File: src/rtl/fip_pkg.sv
// fip_pkg: shared layer encodings, fault configuration record and lane rotate helper.
package fip_pkg;
    localparam logic [1:0] LAYER_IN = 2'd0;
    localparam logic [1:0] LAYER_A  = 2'd1;
    localparam logic [1:0] LAYER_B  = 2'd2;
    localparam logic [1:0] LAYER_C  = 2'd3;

    // bit_idx is wide enough for any legal WIDTH; indices >= WIDTH never match a lane
    typedef struct packed {
        logic       en;
        logic [1:0] layer;
        logic [6:0] bit_idx;
        logic       val;
    } fault_cfg_t;

    function automatic logic [63:0] rotl_k(input logic [63:0] v, input int w, input int k);
        rotl_k = '0;
        for (int i = 0; i < 64; i++)
            if (i < w) rotl_k[i] = v[(i + k) % w];
    endfunction
endpackage

File: src/rtl/fip_misr.sv
// fip_misr: multiple-input signature register with saturating vector counter; clear beats compaction.
module fip_misr #(
    parameter int               WIDTH = 16,
    parameter logic [WIDTH-1:0] POLY  = WIDTH'(16'h002D),
    parameter int               CNT_W = 16
) (
    input  logic             clk,
    input  logic             rst_n,
    input  logic             i_clr,
    input  logic             i_en,
    input  logic [WIDTH-1:0] i_data,
    output logic [WIDTH-1:0] o_sig,
    output logic [CNT_W-1:0] o_cnt
);
    logic [WIDTH-1:0] r_sig;
    logic [CNT_W-1:0] r_cnt;

    always_ff @(posedge clk or negedge rst_n) begin
        if (!rst_n) begin
            r_sig <= '0;
            r_cnt <= '0;
        end else if (i_clr) begin
            r_sig <= '0;
            r_cnt <= '0;
        end else if (i_en) begin
            r_sig <= {r_sig[WIDTH-2:0], 1'b0} ^ (r_sig[WIDTH-1] ? POLY : '0) ^ i_data;
            r_cnt <= (&r_cnt) ? r_cnt : r_cnt + CNT_W'(1);
        end
    end

    assign o_sig = r_sig;
    assign o_cnt = r_cnt;
endmodule

File: src/rtl/fault_inject_pipe.sv
// fault_inject_pipe: three-stage gate-cone pipeline with a single stuck-at fault
// override on any layer/lane, valid/ready streaming and MISR output compaction.
module fault_inject_pipe
    import fip_pkg::*;
#(
    parameter int               WIDTH     = 16,
    parameter logic [WIDTH-1:0] MISR_POLY = WIDTH'(16'h002D),
    parameter int               CNT_W     = 16
) (
    input  logic                     clk,
    input  logic                     rst_n,
    input  logic                     in_valid,
    output logic                     in_ready,
    input  logic [WIDTH-1:0]         in_data,
    output logic                     out_valid,
    input  logic                     out_ready,
    output logic [WIDTH-1:0]         out_data,
    input  logic                     cfg_load,
    output logic                     cfg_ready,
    input  logic                     fault_en,
    input  logic [1:0]               fault_layer,
    input  logic [$clog2(WIDTH)-1:0] fault_bit,
    input  logic                     fault_val,
    input  logic                     sig_clr,
    output logic [WIDTH-1:0]         signature,
    output logic [CNT_W-1:0]         vec_cnt
);
    fault_cfg_t       r_cfg;
    logic             r_v1, r_v2, r_v3;
    logic [WIDTH-1:0] r_x1, r_b2, r_out;
    logic             w_stall;
    logic [WIDTH-1:0] w_x_raw, w_a_raw, w_b_raw, w_c_raw;
    logic [WIDTH-1:0] w_x, w_a, w_b, w_c;

    assign w_stall   = r_v3 & ~out_ready;
    assign in_ready  = ~w_stall;
    assign cfg_ready = ~(r_v1 | r_v2 | r_v3 | in_valid);
    assign out_valid = r_v3;
    assign out_data  = r_out;

    assign w_x_raw = in_data;
    assign w_a_raw = r_x1 & ~WIDTH'(rotl_k(64'(r_x1), WIDTH, 1));
    assign w_b_raw = ~(w_a & WIDTH'(rotl_k(64'(r_x1), WIDTH, 2)));
    assign w_c_raw = ~(r_b2 ^ WIDTH'(rotl_k(64'(r_b2), WIDTH, 1)));

    for (genvar i = 0; i < WIDTH; i++) begin : g_lane
        logic w_hit;
        assign w_hit  = r_cfg.en && (r_cfg.bit_idx == 7'(i));
        assign w_x[i] = (w_hit && r_cfg.layer == LAYER_IN) ? r_cfg.val : w_x_raw[i];
        assign w_a[i] = (w_hit && r_cfg.layer == LAYER_A)  ? r_cfg.val : w_a_raw[i];
        assign w_b[i] = (w_hit && r_cfg.layer == LAYER_B)  ? r_cfg.val : w_b_raw[i];
        assign w_c[i] = (w_hit && r_cfg.layer == LAYER_C)  ? r_cfg.val : w_c_raw[i];
    end

    // every stage freezes together while the consumer back-pressures
    always_ff @(posedge clk or negedge rst_n) begin
        if (!rst_n) begin
            r_cfg <= '0;
            r_v1  <= 1'b0;
            r_v2  <= 1'b0;
            r_v3  <= 1'b0;
            r_x1  <= '0;
            r_b2  <= '0;
            r_out <= '0;
        end else begin
            if (cfg_load && cfg_ready)
                r_cfg <= '{en: fault_en, layer: fault_layer, bit_idx: 7'(fault_bit), val: fault_val};
            if (!w_stall) begin
                r_v1  <= in_valid;
                r_x1  <= w_x;
                r_v2  <= r_v1;
                r_b2  <= w_b;
                r_v3  <= r_v2;
                r_out <= w_c;
            end
        end
    end

    fip_misr #(.WIDTH(WIDTH), .POLY(MISR_POLY), .CNT_W(CNT_W)) u_misr (
        .clk   (clk),
        .rst_n (rst_n),
        .i_clr (sig_clr),
        .i_en  (r_v3 & out_ready),
        .i_data(r_out),
        .o_sig (signature),
        .o_cnt (vec_cnt)
    );
endmodule
File: config.mk
export PLATFORM = ihp-sg13g2
export DESIGN_NAME = fault_inject_pipe
export DESIGN_NICKNAME = d
export VERILOG_FILES = /design/src/rtl/fip_pkg.sv /design/src/rtl/fip_misr.sv /design/src/rtl/fault_inject_pipe.sv
export SDC_FILE = /design/constraint.sdc
export NUM_CORES = 1
export LEC_CHECK = 0
export BUFFER_PORTS_ARGS = -buffer_cell sg13g2_buf_1
export CAP_MARGIN = 15
export CORE_AREA = 20 20 157 160
export DETAILED_ROUTE_END_ITERATION = 10
export DIE_AREA = 0 0 177 180
export GPL_TIMING_DRIVEN = 0
export PLACE_DENSITY = 0.78
export SLEW_MARGIN = 20
export SYNTH_ARGS = -nofsm -noshare
export SYNTH_HDL_FRONTEND = slang
export SYNTH_SLANG_ARGS = --single-unit
File: constraint.sdc
create_clock -name clk -period 1.1 [get_ports clk]
set_input_delay 0.11 -clock clk [delete_from_list [all_inputs] [get_ports clk]]
set_output_delay 0.11 -clock clk [all_outputs]
set_load 0.01 [all_outputs]
==> impl_metrics.json, run 1 <==
{
  "synth-compound-area-share": 0.0831,
  "crit_type": "register to register",
  "drive_above_1_share": 0.224,
  "avgRoutedWirePerCell_um": 31.7,
  "synthMuxAreaShare": 0.108,
  "ys_top_cells_by_area": "dfrbpq_1, mux2_1, nor2_1, a21oi_1, xnor2_1",
  "viasPerCell": 6.83,
  "total_power_mw": 13.4,
  "reg2reg_depth": 7,
  "ir_worst_vdd_mv": 11.6,
  "cts_tree": "built",
  "finalWorstSetupSlack_ns": -0.121,
  "ff_latch_area_sq_mm": 0.00449,
  "crit_arrival_ns": 1.41,
  "place_hpwl_um": 17100,
  "crit_cells": 7,
  "placed_cells": 704,
  "skew_ns": 0.00627,
  "io_pins": 81,
  "drv_fanout": 1,
  "status": "finished with violations",
  "cts_root_buf": "buf_4",
  "worst_pin_slew_ns": 0.272,
  "tns_ns": -3.80,
  "drt-initial-drc-count": 543,
  "placed_cell_area_sq_mm": 0.0108,
  "finalSetupViolCount": 56,
  "synth_warnings": 1,
  "multi_input_area_sq_mm": 0.00496,
  "power_leakage_nw": 474,
  "reg2reg_to": "u_misr.o_cnt[9]$_DFFE_PN0P_",
  "grt_max_degree": 17,
  "synth_xor_area_frac": 0.0712,
  "vias": 5364,
  "yosysTopAreaCell": "dfrbpq_1",
  "final_common_cell": "buf_1",
  "hold_viol": 0,
  "grt_setup_unrepaired": "yes",
  "post-route-min-period_ns": 1.22,
  "path_cells": "nand3_1 -> nor4_2 -> nand4_1 -> buf_2 -> buf_8 -> buf_8 -> o21ai_1",
  "synth_comb_area_leader": "simple AND/OR/NAND/NOR gates",
  "grtUsageTotal": 0.0986,
  "fin_hold_ws_ns": 0.0509,
  "crit_buf_inv": 3,
  "core-area_sq_mm": 0.0186,
  "syn-cell-area_sq_mm": 0.00978,
  "cpMostUsedCell": "buf_8",
  "cp-startpoint": "u_misr.o_cnt[5]$_DFFE_PN0P_",
  "critPathCapture": "u_misr.o_cnt[9]$_DFFE_PN0P_",
  "required_ns": 1.29,
  "crit_slowest_cell": "dfrbpq_2",
  "h-tree-depth": 4,
  "post-route-period-util": 1.11,
  "final_nets": 812,
  "antennaDiodeCount": 0,
  "startpoint_type": "register",
  "dieArea_sq_mm": 0.0319,
  "synth_top_area_share": 0.456,
  "syn_avg_cell_area_sq_um": 17.2,
  "area_delta_synth_final_pct": 29.3,
  "antenna_found_initial": 0,
  "nWellTaps": 0,
  "grt_pass1_vias": 5099,
  "yosys.area_share.simple": 0.211,
  "synth.ff_latch_count": 91,
  "io_buffers": 80,
  "synthFlopType": "dfrbpq_1",
  "ys_seq_area_frac": 0.456,
  "crit_family": "simple AND/OR/NAND/NOR gates",
  "final-max-slew-violation-count": 0,
  "place.gp.congestion": 0.511,
  "placementRows": 36,
  "timing.fmax_mhz": 819,
  "r2r_start": "u_misr.o_cnt[5]$_DFFE_PN0P_",
  "synth_fp_nets": 598,
  "antenna_left": 0,
  "slowest_delay_ns": 0.20,
  "overflow": 0,
  "drv_cap": 0,
  "drc": 0,
  "wl_um": 24900,
  "powerDensity_mw_per_mm2": 1060,
  "initial_utilization": 0.526,
  "fill_cells": 843,
  "reg2reg_slack_ns": -0.12,
  "hp-class": "primary input to register",
  "yosys.cell_types.count": 34,
  "grt_pass1_wl_um": 35800,
  "finish.instance_area_sq_mm": 0.0126,
  "clkSlewWorstSetupHoldPaths_ns": 0.04,
  "cp-end-kind": "register",
  "stdcell_count": 785,
  "die_x_um": 177,
  "most-common-layout-cells": "buf_1, dfrbpq_1, nor2_1, mux2_1, buf_8",
  "clkLatencyLatePin_ns": 0.34,
  "cts_sinks": 91,
  "critical_path.max_fanout": 4,
  "synthCells": 568,
  "dr.pass1.iters": 5,
  "ctsLongestPathBuffers": 2,
  "violations": "max-fanout violations, negative setup slack",
  "slew_headroom": 0.892,
  "numCtsBuffers": 17,
  "die_height_um": 180
}
synth_stat cells (5+ instances only):
master,instances
xnor2_1,26
a21oi_1,47
dfrbpq_1,91
mux2_1,57
buf_4,9
nor3_1,30
buf_8,7
xor2_1,22
nand3_1,27
nor4_1,11
nand4_1,11
buf_2,19
inv_1,5
a221oi_1,16
nor2_1,65
o21ai_1,17
and2_1,5
nand2_1,28
nand2b_1,21
buf_1,22
registers in the layout, indices dropped and copies added (netlist names):
register	count
r_cfg	8
r_v2	1
r_b2	16
r_v1	1
out_data	16
r_x1	16
out_valid	1
u_misr.o_cnt	16
u_misr.o_sig	16
cell families (layout without fill, tap and decap cells):
family / Yosys count / after routing
compound gates: 80 / 80
xor+xnor: 48 / 48
buf+inv: 63 / 280
flops: 91 / 91
mux: 58 / 58
simple gates: 228 / 228
stage by stage:
step / utilization / setup WS, ns
floorplan: - / 0.0406
global placement: 0.557 / -1.33
detailed placement: 0.579 / -0.401
CTS: 0.654 / -0.0937
global route: 0.679 / -0.172
finish: 0.679 / -0.121
repair_timing:
item,4_1_cts,5_1_grt
setup buffers,31,29
setup endpoints to repair,79,76
resized for setup,122,40
hold buffers,9,0
pin swaps,22,22
hold endpoints to repair,9,0
area by class of cell:
class                      instances  area share
buffer                            49      0.0504
clock buffer                      17      0.0310
sequential                        91       0.355
inverter                           5     0.00230
clock inverter                     5     0.00215
multi-input combinational        414       0.392
timing repair buffer             204       0.167
power breakdown:
group,total [mW],internal [mW],switching [mW]
clock,1.97,1.11,0.858
combinational,5.33,2.71,2.62
sequential,6.10,5.54,0.562
tightest hold or removal path: cells and delay by family:
family / cells / cell delay, ns
buf+inv: 1 / 0.05
mux: 2 / 0.17
worst min path at each step:
| stage | slack (ns) | start | cells past startpoint | to |
|---|---|---|---|---|
| 6_report | 0.05 | in_data[2] | 3 | r_x1[2]$_DFFE_PN0N_ |
| 5_1_grt | 0.02 | in_data[2] | 3 | r_x1[2]$_DFFE_PN0N_ |
| 2_1_floorplan | 0.21 | rst_n | 0 | out_data[0]$_DFFE_PN0N_ |
| 3_5_place_dp | 0.29 | r_v2$_DFFE_PN0N_ | 1 | out_valid$_DFFE_PN0N_ |
| 4_1_cts | 0.002 | sig_clr | 3 | u_misr.o_sig[15]$_DFFE_PN0P_ |
| 3_3_place_gp | 0.29 | r_v2$_DFFE_PN0N_ | 1 | out_valid$_DFFE_PN0N_ |
routing by layer:
layer / vias to the layer above / wire length [um] / GRT usage
Metal5: - / 94 / 0
Metal4: 15 / 2270 / 0.00446
Metal3: 393 / 10400 / 0.150
Metal2: 2473 / 12100 / 0.251
Metal1: 2483 / - / -
Power figures use the tool's default switching activity.
==> inputs of run 2 (changes only) <==
==> constraint.sdc (replaced) <==
create_clock -name clk -period 1.1 [get_ports clk]
set_input_delay 0.055 -clock clk [delete_from_list [all_inputs] [get_ports clk]]
set_output_delay 0.055 -clock clk [all_outputs]
set_load 0.01 [all_outputs]
==> run 2 against run 1 <==
Effect of this change:
- largest power group unchanged
- sequential power is essentially flat
- core utilization rose by 1.3 points
- die area is the same
- critical endpoint is now r_b2[9]$_DFFE_PN0N_
- non-clock buffer count is 9 higher
- the flow still finishes with violations (max-fanout violations, negative setup slack)
- clock skew decreased by 0.00052 ns
- clock-buffer cell count unchanged
- first-iteration DRC count shrank 31%
==> impl_metrics.json, run 2 (synthesis gave the netlist of run 1 again) <==
{
  "status": "finished with violations",
  "violations": "max-fanout violations, negative setup slack",
  "metal2_length_um": 12400,
  "slowest_delay_ns": 0.19,
  "cpMostUsedCell": "buf_8",
  "area_delta_synth_final_pct": 31.7,
  "viasPerCell": 6.65,
  "dr.pass1.iters": 4,
  "timing.fmax_mhz": 833,
  "drc": 0,
  "cp-end-kind": "register",
  "crit_slowest_cell": "dfrbpq_1",
  "worst_pin_slew_ns": 0.252,
  "final-max-slew-violation-count": 0,
  "required_ns": 1.30,
  "drv_cap": 0,
  "crit_type": "register to register",
  "drv_fanout": 1,
  "grt_pass1_wl_um": 36600,
  "startpoint_type": "register",
  "slew_headroom": 0.899,
  "grt_max_degree": 17,
  "finish.utilization": 0.692,
  "cts_tree": "built",
  "core-area_sq_mm": 0.0186,
  "hold_viol": 0,
  "grtUsageTotal": 0.101,
  "hp-class": "primary input to register",
  "overflow": 0,
  "nWellTaps": 0,
  "path_cells": "buf_8 -> nand3b_1 -> buf_2 -> buf_8 -> buf_16 -> or3_2 -> a21oi_2 -> a221oi_1",
  "place.gp.congestion": 0.511,
  "die_x_um": 177,
  "placed_cells": 704,
  "io_pins": 81,
  "finalWorstSetupSlack_ns": -0.100,
  "drive_above_1_share": 0.220,
  "io_buffers": 80,
  "cts_root_buf": "buf_4",
  "crit_arrival_ns": 1.40,
  "avgRoutedWirePerCell_um": 31.3,
  "antenna_found_initial": 0,
  "final_nets": 821,
  "clkLatencyLatePin_ns": 0.35,
  "antenna_left": 0,
  "power_leakage_nw": 463,
  "initial_utilization": 0.526,
  "cts_sinks": 91,
  "dieArea_sq_mm": 0.0319,
  "finalSetupViolCount": 52,
  "powerDensity_mw_per_mm2": 1050,
  "die_height_um": 180,
  "routed-wl-metal3_um": 10200,
  "vias": 5277,
  "wl_metal4_um": 2080,
  "stdcell_count": 794,
  "grt_setup_unrepaired": "yes",
  "grt_pass1_vias": 5148,
  "skew_ns": 0.00575,
  "place_hpwl_um": 17100,
  "final_common_cell": "buf_1",
  "ctsLongestPathBuffers": 2,
  "wl_um": 24800,
  "clkSlewWorstSetupHoldPaths_ns": 0.04,
  "placementRows": 36,
  "drt-initial-drc-count": 372,
  "post-route-min-period_ns": 1.20,
  "most-common-layout-cells": "buf_1, dfrbpq_1, nor2_1, mux2_1, buf_8",
  "antennaDiodeCount": 0,
  "numCtsBuffers": 17,
  "critical_path.max_fanout": 8,
  "ir_worst_vdd_mv": 17.9,
  "post-route-period-util": 1.09,
  "h-tree-depth": 4
}
-- run 2: timing repair --
action / 4_1_cts / 5_1_grt
pin swaps: 23 / 24
resized for setup: 125 / 45
setup buffers: 33 / 22
setup endpoints to repair: 79 / 66
hold endpoints to repair: 28 / 1
hold buffers: 22 / 1
-- run 2: routing by layer --
| metal | up-vias | GRT usage | share of wire |
|---|---|---|---|
| Metal3 | 319 | 0.148 | 0.41 |
| Metal1 | 2507 | - | - |
| Metal2 | 2433 | 0.261 | 0.50 |
| Metal4 | 18 | 0.00641 | 0.084 |
| Metal5 | - | 0 | 0.0068 |
-- run 2: per-stage QoR --
stage / TNS [ns] / cell area (sq um) / hold WS [ns] / power, mW / worst slack, ns
6_report: -1.95 / 12900 / 0.0180 / 13.5 / -0.100
5_1_grt: -5.43 / 12900 / 0.0130 / 14.1 / -0.166
4_1_cts: -2.16 / 12400 / 0.000562 / 13.1 / -0.0937
2_1_floorplan: 0 / 9780 / 0.152 / 8.69 / 0.0406
3_3_place_gp: -115.33 / 10400 / 0.245 / 9.69 / -1.28
3_5_place_dp: -18.85 / 10800 / 0.249 / 10.1 / -0.401
-- run 2: worst max-delay path: cells and delay by family (launching register included) --
| kind | cells | cell delay [ns] |
|---|---|---|
| and+or+nand+nor | 2 | 0.28 |
| buffers and inverters | 4 | 0.38 |
| AOI/OAI and AO/OA | 2 | 0.22 |
| DFF | 1 | 0.19 |
-- run 2: area by class of cell --
cell class / instances / area (sq um)
Clock buffer: 17 / 392
Timing Repair Buffer: 213 / 2330
Fill cell: 833 / 5730
Clock inverter: 5 / 27.2
Multi-Input combinational cell: 414 / 4950
Sequential cell: 91 / 4490
Inverter: 5 / 29.0
Buffer: 49 / 664
-- run 2: final timing paths --
| check | start | end | slack, ns | depth (start not counted) |
|---|---|---|---|---|
| max | r_cfg[10]$_DFFE_PN0P_ | r_b2[9]$_DFFE_PN0N_ | -0.10 | 8 |
| min | in_data[7] | r_x1[7]$_DFFE_PN0N_ | 0.02 | 3 |
| max reg2reg | r_cfg[10]$_DFFE_PN0P_ | r_b2[9]$_DFFE_PN0N_ | -0.10 | 8 |
| min reg2reg | r_v2$_DFFE_PN0N_ | out_valid$_DFFE_PN0N_ | 0.31 | 1 |
| max in group asynchronous | rst_n | u_misr.o_sig[13]$_DFFE_PN0P_ | 0.31 | 5 |
| min in group asynchronous | rst_n | r_x1[6]$_DFFE_PN0N_ | 0.19 | 3 |
-- run 2: power breakdown --
part,internal [mW],switching [mW]
clock,1.11,0.872
combinational,2.82,2.64
sequential,5.54,0.551
total,9.47,4.06
==> inputs of run 3 (changes only) <==
Settings changed: CORE_AREA 20 20 157 160 to 20 20 149 152, DIE_AREA 0 0 177 180 to 0 0 169 172, PLACE_DENSITY 0.78 to 0.83.
Clock period 1.1 ns to 1.4 ns, I/O delays scaled along.
==> run 3 against run 2 <==
Effect of this change:
- the run ends with max-fanout violations unresolved
- first-iteration DRC count fell by 11%
- fmax decreased by 12%
- via count decreased by 5.9%
- non-clock buffer count fell by 47
- power is 28% lower
- setup slack improved by 0.14 ns
==> impl_metrics.json, run 3 (synthesis gave the netlist of run 1 again) <==
{
  "drt-initial-drc-count": 331,
  "violations": "max-fanout violations",
  "total_power_mw": 9.69,
  "ff_latch_area_sq_mm": 0.00446,
  "final_nets": 774,
  "critical_path.max_fanout": 4,
  "post-route-period-util": 0.971,
  "io_buffers": 80,
  "ctsLongestPathBuffers": 2,
  "power_leakage_nw": 389,
  "numCtsBuffers": 17,
  "h-tree-depth": 4,
  "crit_buf_inv": 1,
  "cts_sinks": 91,
  "grtUsageTotal": 0.101,
  "place_ws_ns": -0.105,
  "io_pins": 81,
  "final_common_cell": "buf_1",
  "drv_fanout": 1,
  "dr.pass1.iters": 5,
  "powerDensity_mw_per_mm2": 832,
  "vias": 4967,
  "finish.utilization": 0.704,
  "power_switching_mw": 2.87,
  "cp-end-kind": "register",
  "initial_utilization": 0.592,
  "place_hpwl_um": 16800,
  "combinationalPowerShare": 0.353,
  "die_x_um": 169,
  "pwr-share-seq": 0.487,
  "skew_ns": 0.0118,
  "tns_ns": 0,
  "placed_cells": 702,
  "overflow": 0,
  "finalWorstSetupSlack_ns": 0.0399,
  "post-route-min-period_ns": 1.36,
  "fill_cells": 744,
  "ir_worst_vdd_mv": 8.98,
  "antenna_found_initial": 0,
  "antenna_left": 0,
  "required_ns": 1.62,
  "switching_share": 0.296,
  "placementRows": 34,
  "clkPwrFrac": 0.160,
  "worst_pin_slew_ns": 0.278,
  "dieArea_sq_mm": 0.0291,
  "path_cells": "nand3_1 -> nor4_2 -> nand4_1 -> a21oi_1 -> dlygate4sd3_1",
  "place.gp.congestion": 0.530,
  "timing.fmax_mhz": 735,
  "crit_family": "simple AND/OR/NAND/NOR gates",
  "area_delta_synth_final_pct": 19.0,
  "final-max-slew-violation-count": 0,
  "viasPerCell": 6.65,
  "crit_slowest_cell": "dlygate4sd3_1",
  "antennaDiodeCount": 0,
  "clkLatencyLatePin_ns": 0.34,
  "status": "finished with violations",
  "die_height_um": 172,
  "stdcell_count": 747,
  "wl_um": 21800,
  "finalSetupViolCount": 0,
  "multi_input_area_sq_mm": 0.00468,
  "drc": 0,
  "nWellTaps": 0,
  "avgRoutedWirePerCell_um": 29.2,
  "hold_viol": 0,
  "drv_cap": 0,
  "crit_type": "register to register",
  "slowest_delay_ns": 0.37,
  "grt_setup_unrepaired": "no",
  "hp-class": "primary input to register",
  "p_int_mw": 6.82,
  "most-common-layout-cells": "buf_1, dfrbpq_1, nor2_1, mux2_1, a21oi_1",
  "core-area_sq_mm": 0.0165,
  "grt_pass1_vias": 4912,
  "slew_headroom": 0.889,
  "startpoint_type": "register",
  "cts_root_buf": "buf_4",
  "crit_arrival_ns": 1.58,
  "grt_max_degree": 17,
  "cts_tree": "built",
  "clkSlewWorstSetupHoldPaths_ns": 0.04,
  "drive_above_1_share": 0.126,
  "grt_pass1_wl_um": 33400
}
run 3: metrics by stage:
stage	hold WS (ns)	cell area [sq um]
final	0.0223	11600
after global routing	0.00357	11600
after CTS	0.00142	11500
after detailed placement	0.261	10800
after global placement	0.261	10400
after floorplan	0.167	9780
run 3: area by class of cell:
cell class	count	share of cell area
Inverter	5	0.00234
Buffer	58	0.0580
Sequential cell	91	0.383
Timing Repair Buffer	157	0.119
Multi-Input combinational cell	414	0.402
Clock inverter	5	0.00234
Clock buffer	17	0.0337
run 3: power groups by stage:
| stage | registers [mW] | clock network (mW) | logic, mW |
|---|---|---|---|
| 2_1_floorplan | 4.71 | 0 | 2.12 |
| 3_3_place_gp | 4.74 | 0 | 2.87 |
| 3_5_place_dp | 4.75 | 0 | 3.16 |
| 4_1_cts | 4.72 | 1.56 | 3.25 |
| 5_1_grt | 4.78 | 1.66 | 3.64 |
| 6_report | 4.72 | 1.55 | 3.42 |
run 3: path summary, 6_finish.rpt:
path | startpoint | endpoint | slack [ns] | cells after the start
max | u_misr.o_cnt[2]$_DFFE_PN0P_ | u_misr.o_cnt[15]$_DFFE_PN0P_ | 0.04 | 5
min | in_data[9] | r_x1[9]$_DFFE_PN0N_ | 0.02 | 3
max reg2reg | u_misr.o_cnt[2]$_DFFE_PN0P_ | u_misr.o_cnt[15]$_DFFE_PN0P_ | 0.04 | 5
min reg2reg | r_v2$_DFFE_PN0N_ | out_valid$_DFFE_PN0N_ | 0.31 | 1
max in group asynchronous | rst_n | out_data[15]$_DFFE_PN0N_ | 0.53 | 5
min in group asynchronous | rst_n | u_misr.o_cnt[1]$_DFFE_PN0P_ | 0.29 | 3
run 3: layer usage:
metal	track usage	up-vias	routed length [um]
Metal3	0.148	232	9280
Metal5	0	-	45
Metal4	0.00888	5	1510
Metal2	0.266	2326	11000
Metal1	-	2404	-
run 3: worst reg2reg max path, stage delays in order (launching register included):
cell and delay (ns):
dfrbpq_1 0.25, nand3_1 0.16, nor4_2 0.22, nand4_1 0.15
a21oi_1 0.09, dlygate4sd3_1 0.37
run 3: what timing repair did:
action                                 4_1_cts  5_1_grt
endpoints found under the hold margin       16        5
hold buffers                                15        5
pin swaps                                    0        7
gates resized for setup                      8       22
setup buffers                                1        2
setup endpoints to repair                   13       55
